### config.mk
export PLATFORM = ihp-sg13g2
export DESIGN_NAME = seq_shift_add_multiplier
export DESIGN_NICKNAME = d
export VERILOG_FILES = /design/src/rtl/seq_mult_pkg.sv /design/src/rtl/seq_mult_datapath.sv /design/src/rtl/seq_shift_add_multiplier.sv
export SDC_FILE = /design/constraint.sdc
export NUM_CORES = 1
export LEC_CHECK = 0
export BUFFER_PORTS_ARGS = -buffer_cell sg13g2_buf_2
export CORE_ASPECT_RATIO = 1.2
export CORE_MARGIN = 30
export CORE_UTILIZATION = 55
export CTS_CLUSTER_DIAMETER = 120
export DETAILED_ROUTE_END_ITERATION = 16
export GPL_ROUTABILITY_DRIVEN = 0
export PLACE_DENSITY = 0.86
export SLEW_MARGIN = 10
export SYNTH_ARGS = -nofsm -noshare
export SYNTH_HDL_FRONTEND = slang
export SYNTH_SLANG_ARGS = --single-unit
### constraint.sdc
create_clock -name clk -period 3.05 [get_ports clk]
set_input_delay 0.305 -clock clk [delete_from_list [all_inputs] [get_ports clk]]
set_output_delay 0.305 -clock clk [all_outputs]
set_load 0.005 [all_outputs]
### src/rtl/seq_mult_pkg.sv
// Shared types and helpers for the sequential multiplier family.
// Holds the FSM state encoding, the legal operand width range, and a
// conditional two's-complement negate used for operand magnitudes and
// for the product sign fix-up.
package seq_mult_pkg;

    typedef enum logic [1:0] {
        IDLE = 2'd0,
        CALC = 2'd1,
        DONE = 2'd2
    } state_t;

    localparam int WIDTH_MIN = 2;
    localparam int WIDTH_MAX = 32;
    localparam int HELPER_W  = 2 * WIDTH_MAX;

    // Negate v when en is set. Callers sign- or zero-extend into HELPER_W
    // bits and cast the result back to their own width.
    function automatic logic [HELPER_W-1:0] cond_negate(input logic [HELPER_W-1:0] v,
                                                        input logic                en);
        return en ? (HELPER_W'(0) - v) : v;
    endfunction

endpackage

### src/rtl/seq_mult_datapath.sv
// Datapath of the shift-add multiplier: operand magnitude capture,
// accumulator with its single adder, and the final sign fix-up into P.
// Build option SEQ_MULT_EARLY_TERM_EN adds a zero-detect on the shifted
// multiplier so the controller can stop as soon as no set bits remain.
module seq_mult_datapath
    import seq_mult_pkg::*;
#(
    parameter int WIDTH = 8,
    parameter int CNT_W = $clog2(WIDTH + 1)
) (
    input  logic               clk,
    input  logic               rst,
    input  logic               load,
    input  logic               step,
    input  logic               finish,
    input  logic [CNT_W-1:0]   count,
    input  logic [WIDTH-1:0]   A,
    input  logic [WIDTH-1:0]   B,
    input  logic               sgn,
    output logic               mplier_zero,
    output logic [2*WIDTH-1:0] P
);

    localparam int PW = 2 * WIDTH;

    logic [WIDTH-1:0]    mcand;
    logic [WIDTH-1:0]    mplier;
    logic [PW-1:0]       acc;
    logic                neg;
    logic                a_neg;
    logic                b_neg;
    logic [HELPER_W-1:0] a_ext;
    logic [HELPER_W-1:0] b_ext;
    logic [WIDTH-1:0]    mag_a;
    logic [WIDTH-1:0]    mag_b;
    logic [PW-1:0]       addend;
    logic [PW-1:0]       acc_nxt;
    logic [PW-1:0]       p_fix;

    // Magnitudes: -2^(W-1) negates to 2^(W-1), which still fits unsigned.
    assign a_neg = sgn & A[WIDTH-1];
    assign b_neg = sgn & B[WIDTH-1];
    assign a_ext = {{(HELPER_W-WIDTH){a_neg}}, A};
    assign b_ext = {{(HELPER_W-WIDTH){b_neg}}, B};
    assign mag_a = WIDTH'(cond_negate(a_ext, a_neg));
    assign mag_b = WIDTH'(cond_negate(b_ext, b_neg));

    // One 2W-bit adder; the partial product is the multiplicand at bit 'count'.
    assign addend  = {{WIDTH{1'b0}}, mcand} << count;
    assign acc_nxt = mplier[0] ? (acc + addend) : acc;
    assign p_fix   = PW'(cond_negate(HELPER_W'(acc_nxt), neg));

`ifdef SEQ_MULT_EARLY_TERM_EN
    // High when the multiplier will be zero after this cycle's shift.
    assign mplier_zero = ~|mplier[WIDTH-1:1];
`else
    assign mplier_zero = 1'b0;
`endif

    // Operand capture on accept, one iteration per CALC cycle, P on the last.
    always_ff @(posedge clk) begin
        if (rst) begin
            mcand  <= '0;
            mplier <= '0;
            acc    <= '0;
            neg    <= 1'b0;
            P      <= '0;
        end else if (load) begin
            mcand  <= mag_a;
            mplier <= mag_b;
            acc    <= '0;
            neg    <= a_neg ^ b_neg;
        end else if (step) begin
            acc    <= acc_nxt;
            mplier <= mplier >> 1;
            if (finish) begin
                P <= p_fix;
            end
        end
    end

endmodule

### src/rtl/seq_shift_add_multiplier.sv
// Iterative radix-2 shift-add multiplier, WIDTH x WIDTH -> 2*WIDTH,
// unsigned or signed per transaction, with valid/ready on both sides.
// Build option SEQ_MULT_EARLY_TERM_EN ends CALC once the remaining
// multiplier bits are all zero; P is the same either way.
//
// Handshakes: a transfer happens on a rising edge where valid && ready.
// The input side accepts only in IDLE (in_ready=1); operands are sampled
// at that edge only. out_valid rises with P and both stay unchanged until
// an edge with out_ready=1. in_valid outside IDLE and out_ready outside
// DONE are ignored.
module seq_shift_add_multiplier
    import seq_mult_pkg::*;
#(
    parameter int WIDTH = 8,
    parameter int CNT_W = $clog2(WIDTH + 1)
) (
    input  logic               clk,
    input  logic               rst,
    input  logic               in_valid,
    output logic               in_ready,
    input  logic [WIDTH-1:0]   A,
    input  logic [WIDTH-1:0]   B,
    input  logic               sgn,
    output logic               out_valid,
    input  logic               out_ready,
    output logic [2*WIDTH-1:0] P,
    output logic [1:0]         dbg_state
);

    if (WIDTH < WIDTH_MIN || WIDTH > WIDTH_MAX) begin : g_width_check
        $error("seq_shift_add_multiplier: WIDTH out of range");
    end

    state_t           state;
    logic [CNT_W-1:0] count;
    logic             fire;
    logic             step;
    logic             last_iter;
    logic             finish;
    logic             mplier_zero;

    assign fire      = (state == IDLE) && in_valid && in_ready;
    assign step      = (state == CALC);
    assign last_iter = (count == CNT_W'(WIDTH - 1)) || mplier_zero;
    assign finish    = step && last_iter;
    assign dbg_state = state;

    // Control FSM with registered handshake outputs and iteration counter.
    always_ff @(posedge clk) begin
        if (rst) begin
            state     <= IDLE;
            in_ready  <= 1'b1;
            out_valid <= 1'b0;
            count     <= '0;
        end else begin
            case (state)
                IDLE: begin
                    if (in_valid && in_ready) begin
                        state    <= CALC;
                        in_ready <= 1'b0;
                        count    <= '0;
                    end
                end
                CALC: begin
                    count <= count + 1'b1;
                    if (last_iter) begin
                        state     <= DONE;
                        out_valid <= 1'b1;
                    end
                end
                DONE: begin
                    if (out_ready) begin
                        state     <= IDLE;
                        out_valid <= 1'b0;
                        in_ready  <= 1'b1;
                    end
                end
                default: begin
                    state     <= IDLE;
                    in_ready  <= 1'b1;
                    out_valid <= 1'b0;
                end
            endcase
        end
    end

    seq_mult_datapath #(
        .WIDTH (WIDTH),
        .CNT_W (CNT_W)
    ) u_datapath (
        .clk         (clk),
        .rst         (rst),
        .load        (fire),
        .step        (step),
        .finish      (finish),
        .count       (count),
        .A           (A),
        .B           (B),
        .sgn         (sgn),
        .mplier_zero (mplier_zero),
        .P           (P)
    );

endmodule

# Yosys cells after proc, flatten, opt, wreduce, memory -nomap -nowiden
# Index checks and enable logic that the tools add are counted.
[word_totals]
regBits = 57
input_bits = 21
out_inout_bits = 20
word_cells = 58
[classes]
addsub = 5
eq_ne = 6
shift = 1
mux = 18
bitwise_logic = 6
n_reduce_logical = 13
[ops]
columns = ["operator", "count"]
rows = [
  ["16-bit 2-to-1 mux", 2],
  ["8-bit 2-to-1 mux", 4],
  ["16-bit adder", 1],
  ["8-bit by 4-bit left shift with 16-bit output", 1],
  ["1-bit by 16-bit subtractor with 16-bit output (first input constant)", 1],
  ["1-bit by 8-bit subtractor with 8-bit output (first input constant)", 2],
  ["3-bit AND reduction", 4],
  ["4-bit one-hot mux with 2 select lines", 1],
  ["2-bit 2-to-1 mux", 3],
  ["1-bit one-hot mux with 3 select lines", 2],
  ["2-bit one-hot mux with 3 select lines", 1],
  ["4-bit by 1-bit adder with 4-bit output (second input constant)", 1],
  ["4-bit by 3-bit equality test with 1-bit output (second input constant)", 1],
  ["1-bit logical AND", 4],
  ["1-bit 2-to-1 mux", 4],
  ["4-bit 2-to-1 mux", 1],
  ["2-bit by 1-bit inequality test with 1-bit output (second input constant)", 2],
  ["2-bit nonzero test", 2],
  ["1-bit inverter", 3],
  ["1-bit bitwise AND", 2],
  ["2-bit by 1-bit equality test with 1-bit output (second input constant)", 1],
  ["2-bit equality test (second input constant)", 1],
  ["2-bit logical NOT", 1],
  ["2-bit inequality test (second input constant)", 1],
  ["3 further kinds", 3],
]

# Longest topological paths before layout
# Gate-level depths: netlist of run 1.
[depth]
ltp_word = 5
ltp_mapped = 20
depth_no_buf = 15

# Cells and area by module
# A second synthesis of run 1 with hierarchy kept.
[unflattened]
hier_cells = 712
area_unflattened_um2 = 9390.9
[by_module_without_submodules]
columns = ["module", "n_inst", "cells_each", "area_per_inst_um2", "seq_area_each_um2"]
rows = [
  ["seq_mult_datapath", 1, 657, 8552.7, 2400.5],
  ["seq_shift_add_multiplier", 1, 55, 838.2, 391.9],
]

# Least setup slack after synthesis of run 1
# Ideal clock, no wire load.
[synth_timing]
path_kind = "reg2reg"
startpoint = "reg count[0]"
endpoint = "reg u_datapath.P[15]"
setup_ns = 0.119
arrival_time_ns = 2.457
t_required_ns = 2.931
slack_ns = 0.474
path_stages_with_launch = 20
path_buffers = 4
period_less_slack_ns = 2.576
path_cell_list = "dfrbpq_1 buf_4 mux4_1 and2_1 a22oi_1 a22oi_1 a221oi_1 buf_4 o21ai_1 a221oi_1 buf_4 a21o_1 buf_4 and3_2 a21o_1 nand4_1 nor4_2 nand2_1 a21oi_1 nand2b_1"
[synth_between]
elab_chain_len = 5
elab_cells_between_ends = 8
cone_classes = "add/sub (2); eq/ne (1); shift (1); mux (2); reduce/logical (2)"
[synth_rtl]
columns = ["element", "line_no", "text"]
rows = [
  ["start: declaration", "seq_shift_add_multiplier.sv:35", "logic [CNT_W-1:0] count;"],
  ["start signal: assignment", "seq_shift_add_multiplier.sv:65", "count <= count + 1'b1;"],
  ["8-bit by 4-bit left shift with 16-bit output", "seq_mult_datapath.sv:49", "assign addend = {{WIDTH{1'b0}}, mcand} << count;"],
  ["16-bit adder", "seq_mult_datapath.sv:50", "assign acc_nxt = mplier[0] ? (acc + addend) : acc;"],
  ["16-bit 2-to-1 mux", "seq_mult_datapath.sv:50", ""],
  ["1-bit by 16-bit subtractor with 16-bit output", "seq_mult_pkg.sv:21", "return en ? (HELPER_W'(0) - v) : v;"],
  ["16-bit 2-to-1 mux", "seq_mult_pkg.sv:21", ""],
  ["end signal: assignment", "seq_mult_datapath.sv:77", "P <= p_fix;"],
  ["end: declaration", "seq_mult_datapath.sv:21", "output logic [2*WIDTH-1:0] P"],
]
# Parallel ways exist; a longest one is shown, timed or not.
# A chain may end at the register's enable or synchronous reset.

# Final worst setup path of run 1
[layout_timing]
startpoint = "reg count[1]"
endpoint = "reg u_datapath.P[15]"
# The elaborated chain is that of the path after synthesis.

==> flow_summary.yaml, run 1 <==
status:
  status: "finished with violations"
  failed_checks: "fanout limit"
timing:
  setup_viol: 0
  maxSlewViolCount: 0
  fin_crit_sh_pct: 96.45
  hold_viol_final: 0
  worst_slew_pin_slew_ns: 0.3856
  drv_fanout: 1
  timing.fmax_mhz: 339.9
  worst_hold_slack_ns: 0.2148
  fin_skew_ns: 0.01878
  period_needed_ns: 2.942
  slew_headroom_pct: 84.62
setup_path:
  cp_data_required_time_ns: 3.23
  r2r-start: "count[1]"
  critPathCaptureType: "flip-flop"
  cp-startpoint: "count[1]"
  crit_arrival_ns: 3.12
  crit_type: "reg2reg"
  startpoint_type: "flip-flop"
  cp_max_fo: 8
power:
  power_frac_clock_pct: 45.8
  p_switching_uw: 447.0
  ir_worst_vdd_mv: 7.115
  seqPwrFrac_pct: 44.7
  pwr-share-comb_pct: 9.5
  internal_power_mw: 1.922
  p_sw_share_pct: 18.86
  power.leakage_nw: 412.7
  power_per_cell_area_mw_per_mm2: 223.4
logic_synthesis:
  synthTopCellsByArea: "dfrbpq_1 31%, nor2_1 8.3%, a21oi_1 6.8%, nand2_1 6.3%, xnor2_1 5.2%"
  syn_area_mm2: 0.009007
  synth.ff_latch_count: 57
  avgSynthCellArea_um2: 13.03
  yosysSeqAreaShare_pct: 31.01
  synthTopCellsByCount: "103 x nor2_1, 78 x nand2_1, 68 x a21oi_1"
  synth_cells: 691
  ys.flop_type: "dfrbpq_1"
  synth_top_area_cell: "dfrbpq_1"
  synth.most_common_cell: "nor2_1"
  yosys_warnings: 1
  synth.distinct_cells: 37
  yosysTopAreaCellShare_pct: 31.01
finish:
  syn_to_final_growth_pct: 17.77
  multiInputGateArea_mm2: 0.005597
  fin_util_pct: 65.29
  fin_nets: 838
  seqCellArea_mm2: 0.002796
  layout-drive-gt1-share_pct: 9.976
  fillers: 820
  num_antenna_cells: 0
clocking:
  htreeDepth: 4
  clk_latency_ns: 0.30
  cts_root_buffer: "buf_8"
  cts_num_sinks: 57
  cts_inserted_buffers: 17
  cts_tree: "built"
  clk_pin_slew_ns: 0.03
  clockBufferDepth: 2
drt:
  metal2Wirelength_um: 11110
  detail_route.first_pass.iterations: 5
  drtAntennaViolNets: 0
  route.detailed.drc: 0
  wl_metal3_um: 6824
  viasPerCell: 6.388
  wl_per_cell_um: 23.87
  wl_um: 19620
  metal4WireLength_um: 1676
  num_vias: 5251
  first_iter_violations: 410
floorplan:
  row_count: 37
  start_util_pct: 55.44
  die_area_mm2: 0.03540
  coreArea_mm2: 0.01625
  nWellTaps: 0
  io_pins: 41
  die_w_um: 176.8
  die_height_um: 200.2
place:
  dp_hpwl_um: 15050
  port_buffers: 40
grt:
  antenna_found_initial: 0
  grt_use_total_pct: 7.414
  overflow: 0
  grt_max_degree: 17
  grt_pass1_wl_um: 30690
  grt_pass1_vias: 4747
hold_path:
  min_path_type: "in2reg"
  holdCritStartpoint: "B[7]"
job:
  maxCapViolations: 0
## cell usage in the layout (no fill, tap or decap), types with 12 or more instances in the layout
master and instances:
buf_16 16, nor2b_1 19, buf_1 58, mux2_1 16
nand4_1 17, o21ai_1 26, and2_1 21, a22oi_1 18
xor2_1 19, xnor2_1 32, inv_1 34, nand3_1 30
dfrbpq_1 55, a21oi_1 66, nor3_1 23, nand2b_1 12
buf_2 45, nand2_1 78, a21o_1 15, nor2_1 103
tiehi 57
## power by group through the flow
stage	registers [mW]	logic, mW	clock network, mW
finish	1.06	0.226	1.09
global route	1.06	0.249	1.13
CTS	1.06	0.218	1.10
detailed placement	1.07	0.210	0
global placement	1.07	0.202	0
floorplan	1.06	0.164	0
## path summary, 6_finish.rpt
kind | endpoint | slack [ns] | cells past startpoint
max | u_datapath.P[15] | 0.11 | 18
max reg2reg | u_datapath.P[15] | 0.11 | 18
min reg2reg | u_datapath.P[1] | 0.30 | 2
min | u_datapath.mplier[7] | 0.21 | 3
## metrics by stage
| stage | setup TNS [ns] | instances | instance area, um2 | setup slack, ns | power [mW] |
|---|---|---|---|---|---|
| 6_report | 0 | 822 | 10610 | 0.1084 | 2.370 |
| 5_1_grt | -0.07079 | 822 | 10610 | -0.03778 | 2.440 |
| 4_1_cts | 0 | 807 | 10460 | 0.01244 | 2.373 |
| 3_5_place_dp | 0 | 781 | 9649 | 0.07307 | 1.277 |
| 3_3_place_gp | 0 | 781 | 9649 | 0.2115 | 1.267 |
| 2_1_floorplan | 0 | 747 | 9413 | 0.4741 | 1.220 |
## routing by layer
metal	vias up	track usage (%)	share of wire (%)
Metal5	-	0	0.051
Metal4	4	0.3574	8.5
Metal3	299	9.098	35
Metal1	2611	-	-
Metal2	2337	21.72	57
## state kept, by name (all words and copies together), names as in the netlist
register           count
in_ready               1
u_datapath.acc        16
u_datapath.P          16
count                  4
u_datapath.mplier      8
dbg_state              2
u_datapath.neg         1
u_datapath.mcand       8
out_valid              1
## critical path, stage by stage (launching register included)
cell      delay (ns)
dfrbpq_2        0.23
buf_4           0.14
buf_1           0.14
mux2_1          0.21
mux4_1          0.23
and2_1          0.12
nor3_1          0.13
a221oi_1        0.13
and2_1          0.12
a221oi_1        0.19
buf_2           0.16
a221oi_1        0.06
nor4_2          0.23
nand4_1         0.15
buf_2           0.13
nor4_2          0.17
nand2_1         0.11
a21oi_1         0.11
nand2b_1        0.09
## cell type report
type	count	share of cell area [%]
multi-input cells	551	52.77
flip-flops and latches	57	26.36
repair buffers	105	8.091
clock buffers	17	7.065
tie cells	57	3.900
inverters	28	1.454
clock inverters	7	0.3592
## timing repair
item                                    4_1_cts  5_1_grt
gates resized for setup                       0        9
hold buffers                                  0        0
pin swaps                                     1        7
endpoints found under the setup margin        1        2
setup buffers                                 2       15
## kinds of logic (layout without fill, tap and decap cells)
group           after synthesis  after routing  share of synthesized area, %
mux                          21             21                         5.339
buf+inv                      82            157                         7.051
flops                        57             57                         31.01
compound gates              138            138                         15.53
simple gates                341            341                         32.78
other cells                   1             57                       0.08059
xor+xnor                     51             51                         8.220
Power figures use the tool's default switching activity.
==> run 2: changes to the inputs <==
Settings changed: ABC_AREA from default to 1, PLACE_DENSITY 0.86 to 0.87, SKIP_LAST_GASP from default to 1.
==> flow_summary.yaml, run 2 <==
setup_path:
  cp_max_fo: 8
  cp_data_required_time_ns: 3.27
  reg2regPathDepth: 27
  startpoint_type: "flip-flop"
  critPathCaptureType: "flip-flop"
  crit_arrival_ns: 3.02
  crit_type: "reg2reg"
power:
  p_sw_share_pct: 22.49
  pwr-share-comb_pct: 16.4
  internal_power_mw: 1.596
  power.leakage_nw: 354.7
  p_switching_uw: 463.2
  seqPwrFrac_pct: 52.9
  power_per_cell_area_mw_per_mm2: 233.6
  power_frac_clock_pct: 30.7
  ir_worst_vdd_mv: 4.955
finish:
  final_cell_mix: "132 x nand2_1, 79 x inv_1, 57 x dfrbpq_1, 57 x tiehi, 55 x a21oi_1"
  final_cells: 743
  final_common_cell: "nand2_1"
  seqCellArea_mm2: 0.002792
  final_area_mm2: 0.008820
  fin_nets: 759
  fillers: 716
  layout-drive-gt1-share_pct: 13.59
  multiInputGateArea_mm2: 0.004155
  num_antenna_cells: 0
  reg_top3: "u_datapath.P (16), u_datapath.acc (16)"
  syn_to_final_growth_pct: 15.11
  fin_util_pct: 64.11
place:
  placed_cells: 715
  port_buffers: 40
  place_area_mm2: 0.008352
  preCtsSetupSlack_ns: 0.2271
  dp_hpwl_um: 12930
floorplan:
  die_w_um: 167.7
  die_area_mm2: 0.03175
  die_height_um: 189.3
  nWellTaps: 0
  start_util_pct: 55.70
  row_count: 34
  coreArea_mm2: 0.01376
  io_pins: 41
grt:
  top_usage_layer: "Metal2"
  metal4_usage_pct: 0.09790
  grt_pass1_wl_um: 25290
  use_metal3_pct: 8.999
  grt_use_total_pct: 6.817
  overflow: 0
  grt_pass1_vias: 4067
  antenna_found_initial: 0
  grt_max_degree: 17
  grt_use_metal2_pct: 19.37
timing:
  drv_fanout: 1
  hold_viol_final: 0
  maxSlewViolCount: 0
  setup_viol: 0
  grt_setup_unrepaired: "false"
  fin_skew_ns: 0.005616
  fin_tns_setup_ns: 0
  fin_crit_sh_pct: 91.99
  timing.fmax_mhz: 356.4
  slew_headroom_pct: 84.77
  period_needed_ns: 2.806
  setup_ws_ns: 0.2443
  worst_slew_pin_slew_ns: 0.3819
logic_synthesis:
  synth_cells: 613
  synth_top_area_cell: "dfrbpq_1"
  yosysTopAreaCellShare_pct: 36.45
  synth.distinct_cells: 33
  syn_area_mm2: 0.007662
  ys.flop_type: "dfrbpq_1"
  yosys_warnings: 1
  synthTopCellsByCount: "132 x nand2_1, 72 x inv_1, 57 x dfrbpq_1"
  synth.most_common_cell: "nand2_1"
  synthTopCellsByArea: "dfrbpq_1 36%, nand2_1 13%, a21oi_1 6.5%, o21ai_1 6.4%, inv_1 5.1%"
  yosysSeqAreaShare_pct: 36.45
  synth.ff_latch_count: 57
  avgSynthCellArea_um2: 12.50
drt:
  route.detailed.drc: 0
  first_iter_violations: 268
  drtAntennaViolNets: 0
  viasPerCell: 5.910
  wl_um: 15950
  wl_per_cell_um: 21.46
  detail_route.first_pass.iterations: 4
  num_vias: 4391
clocking:
  htreeDepth: 4
  cts_num_sinks: 57
  clockBufferDepth: 2
  cts_tree: "built"
  cts_inserted_buffers: 17
  clk_latency_ns: 0.33
  clk_pin_slew_ns: 0.03
  cts_root_buffer: "buf_4"
job:
  maxCapViolations: 0
hold_path:
  hold_path_depth: 2
  min_path_type: "in2reg"
status:
  failed_checks: "fanout limit"
  status: "finished with violations"
## run 2: cell types whose count changed in the layout (fill, tap and decap cells not counted), sizes merged, moves of 20 or more
cell,before,now
nand2,78,157
nor2,105,49
inv,35,81
buf,122,91
o21ai,26,54
nor3,28,1
and2,21,1
## run 2: per-layer routing
layer	wire (um)	vias up
Metal5	35	-
Metal4	1075	5
Metal3	5571	223
Metal2	9265	1938
Metal1	-	2225
## run 2: timing repair
item                       CTS  global route
gates resized for setup      0             1
setup endpoints to repair    0             2
hold buffers                 0             0
setup buffers                0             4
## run 2: stage by stage
stage / power, mW / hold WS (ns)
floorplan: 1.351 / 0.2830
global placement: 1.406 / 0.2933
detailed placement: 1.425 / 0.2977
CTS: 2.061 / 0.1449
global route: 2.147 / 0.1401
finish: 2.060 / 0.1623
## run 2: worst max-delay path: stages (launching register included)
cell and delay (ns):
dfrbpq_1 0.25, nor2_2 0.15, buf_1 0.16, nand3_1 0.10
buf_4 0.10, nor2_2 0.07, a21oi_2 0.05, o21ai_1 0.14
xnor2_1 0.12, nand2_1 0.08, o21ai_1 0.12, nand2_2 0.10
nand2b_2 0.13, nor2_2 0.07, nor2b_2 0.12, nor2b_2 0.13
nor2b_2 0.13, nand2_2 0.07, nand2_2 0.05, nand2_2 0.07
nor2_2 0.09, nand2_2 0.08, nor2_2 0.09, nand2_2 0.06
nand2_2 0.03, nand2_2 0.04, nor2b_1 0.08, nor2b_2 0.04
## run 2: kinds of logic after synthesis
| family | share of synthesized area [%] |
|---|---|
| AND/OR/NAND/NOR | 31.97 |
| AO/OA/AOI/OAI | 16.95 |
| buffers and inverters | 9.236 |
| flip-flops | 36.45 |
| XOR/XNOR | 5.305 |
| other | 0.09473 |
## run 2: final cells by class
cell class	count	area share, %
timing repair buffer	74	7.015
tie	57	4.690
inverter	74	4.649
sequential	57	31.66
multi-input combinational	457	47.11
clock buffer	17	4.444
clock inverter	7	0.4320
## run 2: power by group through the flow
| stage | clock network, mW | registers [mW] | logic, mW |
|---|---|---|---|
| after global routing | 0.677 | 1.09 | 0.376 |
| after floorplan | 0 | 1.09 | 0.261 |
| after detailed placement | 0 | 1.10 | 0.326 |
| final | 0.632 | 1.09 | 0.338 |
| after global placement | 0 | 1.10 | 0.309 |
| after CTS | 0.642 | 1.09 | 0.329 |
## run 2: path summary, 6_finish.rpt
path | startpoint | endpoint | slack, ns
min reg2reg | out_valid | out_valid | 0.30
max | count[3] | u_datapath.P[15] | 0.24
min | rst | dbg_state[1] | 0.16
max reg2reg | count[3] | u_datapath.P[15] | 0.24
==> run 3: changes to the inputs <==
--- a/config.mk
+++ b/config.mk
@@ -10,3 +10,2 @@
 export CORE_ASPECT_RATIO = 1.2
-export CORE_MARGIN = 30
 export CORE_UTILIZATION = 55
--- a/constraint.sdc
+++ b/constraint.sdc
@@ -3,2 +3,2 @@
 set_output_delay 0.305 -clock clk [all_outputs]
-set_load 0.005 [all_outputs]
+set_load 0.1 [all_outputs]
==> flow_summary.yaml, run 3 (synthesis gave the netlist of run 2 again) <==
status:
  failed_checks: "fanout limit"
  status: "finished with violations"
setup_path:
  startpoint_type: "flip-flop"
  r2r-start: "count[0]"
  critPathCaptureType: "flip-flop"
  rrSetupSlack_ns: 0.24
  crit_top_cell: "nand2_2"
  reg2regPathDepth: 27
  max_stage_delay_ns: 0.23
  crit_type: "reg2reg"
  slowest_stage: "dfrbpq_1"
  r2r-end: "u_datapath.P[15]"
  crit_arrival_ns: 3.02
  cp_data_required_time_ns: 3.26
  cp_max_fo: 8
hold_path:
  hold_path_depth: 3
  hold_path_end: "u_datapath.mcand[7]"
  holdCritStartpoint: "A[7]"
  min_path_type: "in2reg"
grt:
  grt_use_total_pct: 8.910
  antenna_found_initial: 0
  grt_pass1_wl_um: 23960
  grt_pass1_vias: 3938
  grt_max_degree: 17
  overflow: 0
timing:
  fin_crit_sh_pct: 92.05
  setup_viol: 0
  fin_tns_setup_ns: 0
  hold_viol_final: 0
  timing.fmax_mhz: 356.2
  slew_headroom_pct: 87.01
  setup_ws_ns: 0.2424
  maxSlewViolCount: 0
  period_needed_ns: 2.808
  fin_skew_ns: 0.004388
  drv_fanout: 1
  worst_slew_pin_slew_ns: 0.3257
power:
  p_sw_share_pct: 22.52
  pwr-share-comb_pct: 16.7
  power.leakage_nw: 322.8
  power_frac_clock_pct: 30.4
  power_per_cell_area_mw_per_mm2: 233.3
  internal_power_mw: 1.595
  seqPwrFrac_pct: 52.9
  ir_worst_vdd_mv: 4.482
  p_switching_uw: 463.8
floorplan:
  coreArea_mm2: 0.01335
  nWellTaps: 0
  io_pins: 41
  die_height_um: 164.3
  die_area_mm2: 0.02345
  row_count: 33
  die_w_um: 142.7
  start_util_pct: 57.39
clocking:
  clk_latency_ns: 0.33
  clockBufferDepth: 2
  cts_tree: "built"
  cts_num_sinks: 57
  cts_hold_buf: 0
  cts_root_buffer: "buf_4"
  clk_pin_slew_ns: 0.03
  htreeDepth: 4
  cts_inserted_buffers: 17
job:
  maxCapViolations: 0
drt:
  viasPerCell: 5.808
  detail_route.first_pass.iterations: 5
  wl_um: 14690
  drtAntennaViolNets: 0
  first_iter_violations: 330
  route.detailed.drc: 0
  wl_per_cell_um: 19.75
  num_vias: 4321
place:
  place_area_mm2: 0.008359
  port_buffers: 40
  preCtsSetupSlack_ns: 0.2724
  dp_hpwl_um: 11800
finish:
  final_area_mm2: 0.008827
  final_cell_mix: "132 x nand2_1, 79 x inv_1, 57 x dfrbpq_1, 57 x tiehi, 55 x a21oi_1"
  reg_top3: "u_datapath.P (16), u_datapath.acc (16)"
  num_antenna_cells: 0
  fin_util_pct: 66.11
  syn_to_final_growth_pct: 15.20
  fin_nets: 760
  final_common_cell: "nand2_1"
  layout-drive-gt1-share_pct: 13.58
-- run 3: changes by cell type in the layout (fill, tap and decap cells not counted) --
| cell | delta |
|---|---|
| buf_1 | +1 |
-- run 3: cell type report --
type | instances | area [um2]
Multi-Input combinational cell | 457 | 4155
Clock buffer | 17 | 391.9
Sequential cell | 57 | 2792
Inverter | 74 | 410.1
Fill cell | 712 | 4525
Tie cell | 57 | 413.7
Timing Repair Buffer | 75 | 626.0
Clock inverter | 7 | 38.10
-- run 3: how the worst max path moves through the flow --
stage	slack, ns	cells past startpoint	start	to
4_1_cts	0.22	27	count[0]	u_datapath.P[15]
6_report	0.24	27	count[0]	u_datapath.P[15]
3_5_place_dp	0.27	27	count[0]	u_datapath.P[15]
2_1_floorplan	0.72	27	count[0]	u_datapath.P[15]
3_3_place_gp	0.43	29	count[3]	u_datapath.P[15]
5_1_grt	-0.006	27	count[0]	u_datapath.P[15]
-- run 3: layer usage --
metal	GRT usage, %	vias up	routed length (um)
Metal1	-	2239	-
Metal3	11.21	201	5133
Metal4	0.2949	0	1129
Metal2	25.80	1881	8428
Metal5	0	-	0
-- run 3: stage by stage --
step | std cells | hold slack (ns) | total power [mW]
2_1_floorplan | 669 | 0.2830 | 1.361
3_3_place_gp | 716 | 0.2905 | 1.417
3_5_place_dp | 716 | 0.2949 | 1.431
4_1_cts | 740 | 0.1750 | 2.058
5_1_grt | 744 | 0.1667 | 2.143
6_report | 744 | 0.1858 | 2.059
-- run 3: worst max-delay path, delay by kind of cell (launching register included) --
kind	cells	cell delay [ns]
AO/OA/AOI/OAI	2	0.25
XOR/XNOR	1	0.08
buffers and inverters	2	0.24
flip-flops	1	0.23
AND/OR/NAND/NOR	22	1.91
-- run 3: power by group through the flow --
stage	Clock [mW]	Combinational, mW	Sequential, mW
2_1_floorplan	0	0.261	1.10
3_3_place_gp	0	0.319	1.10
3_5_place_dp	0	0.332	1.10
4_1_cts	0.632	0.336	1.09
5_1_grt	0.668	0.382	1.09
6_report	0.626	0.344	1.09
-- run 3: repair_timing --
item / in CTS / in global routing
setup buffers: 0 / 4
gates resized for setup: 0 / 1
setup endpoints to repair: 0 / 2
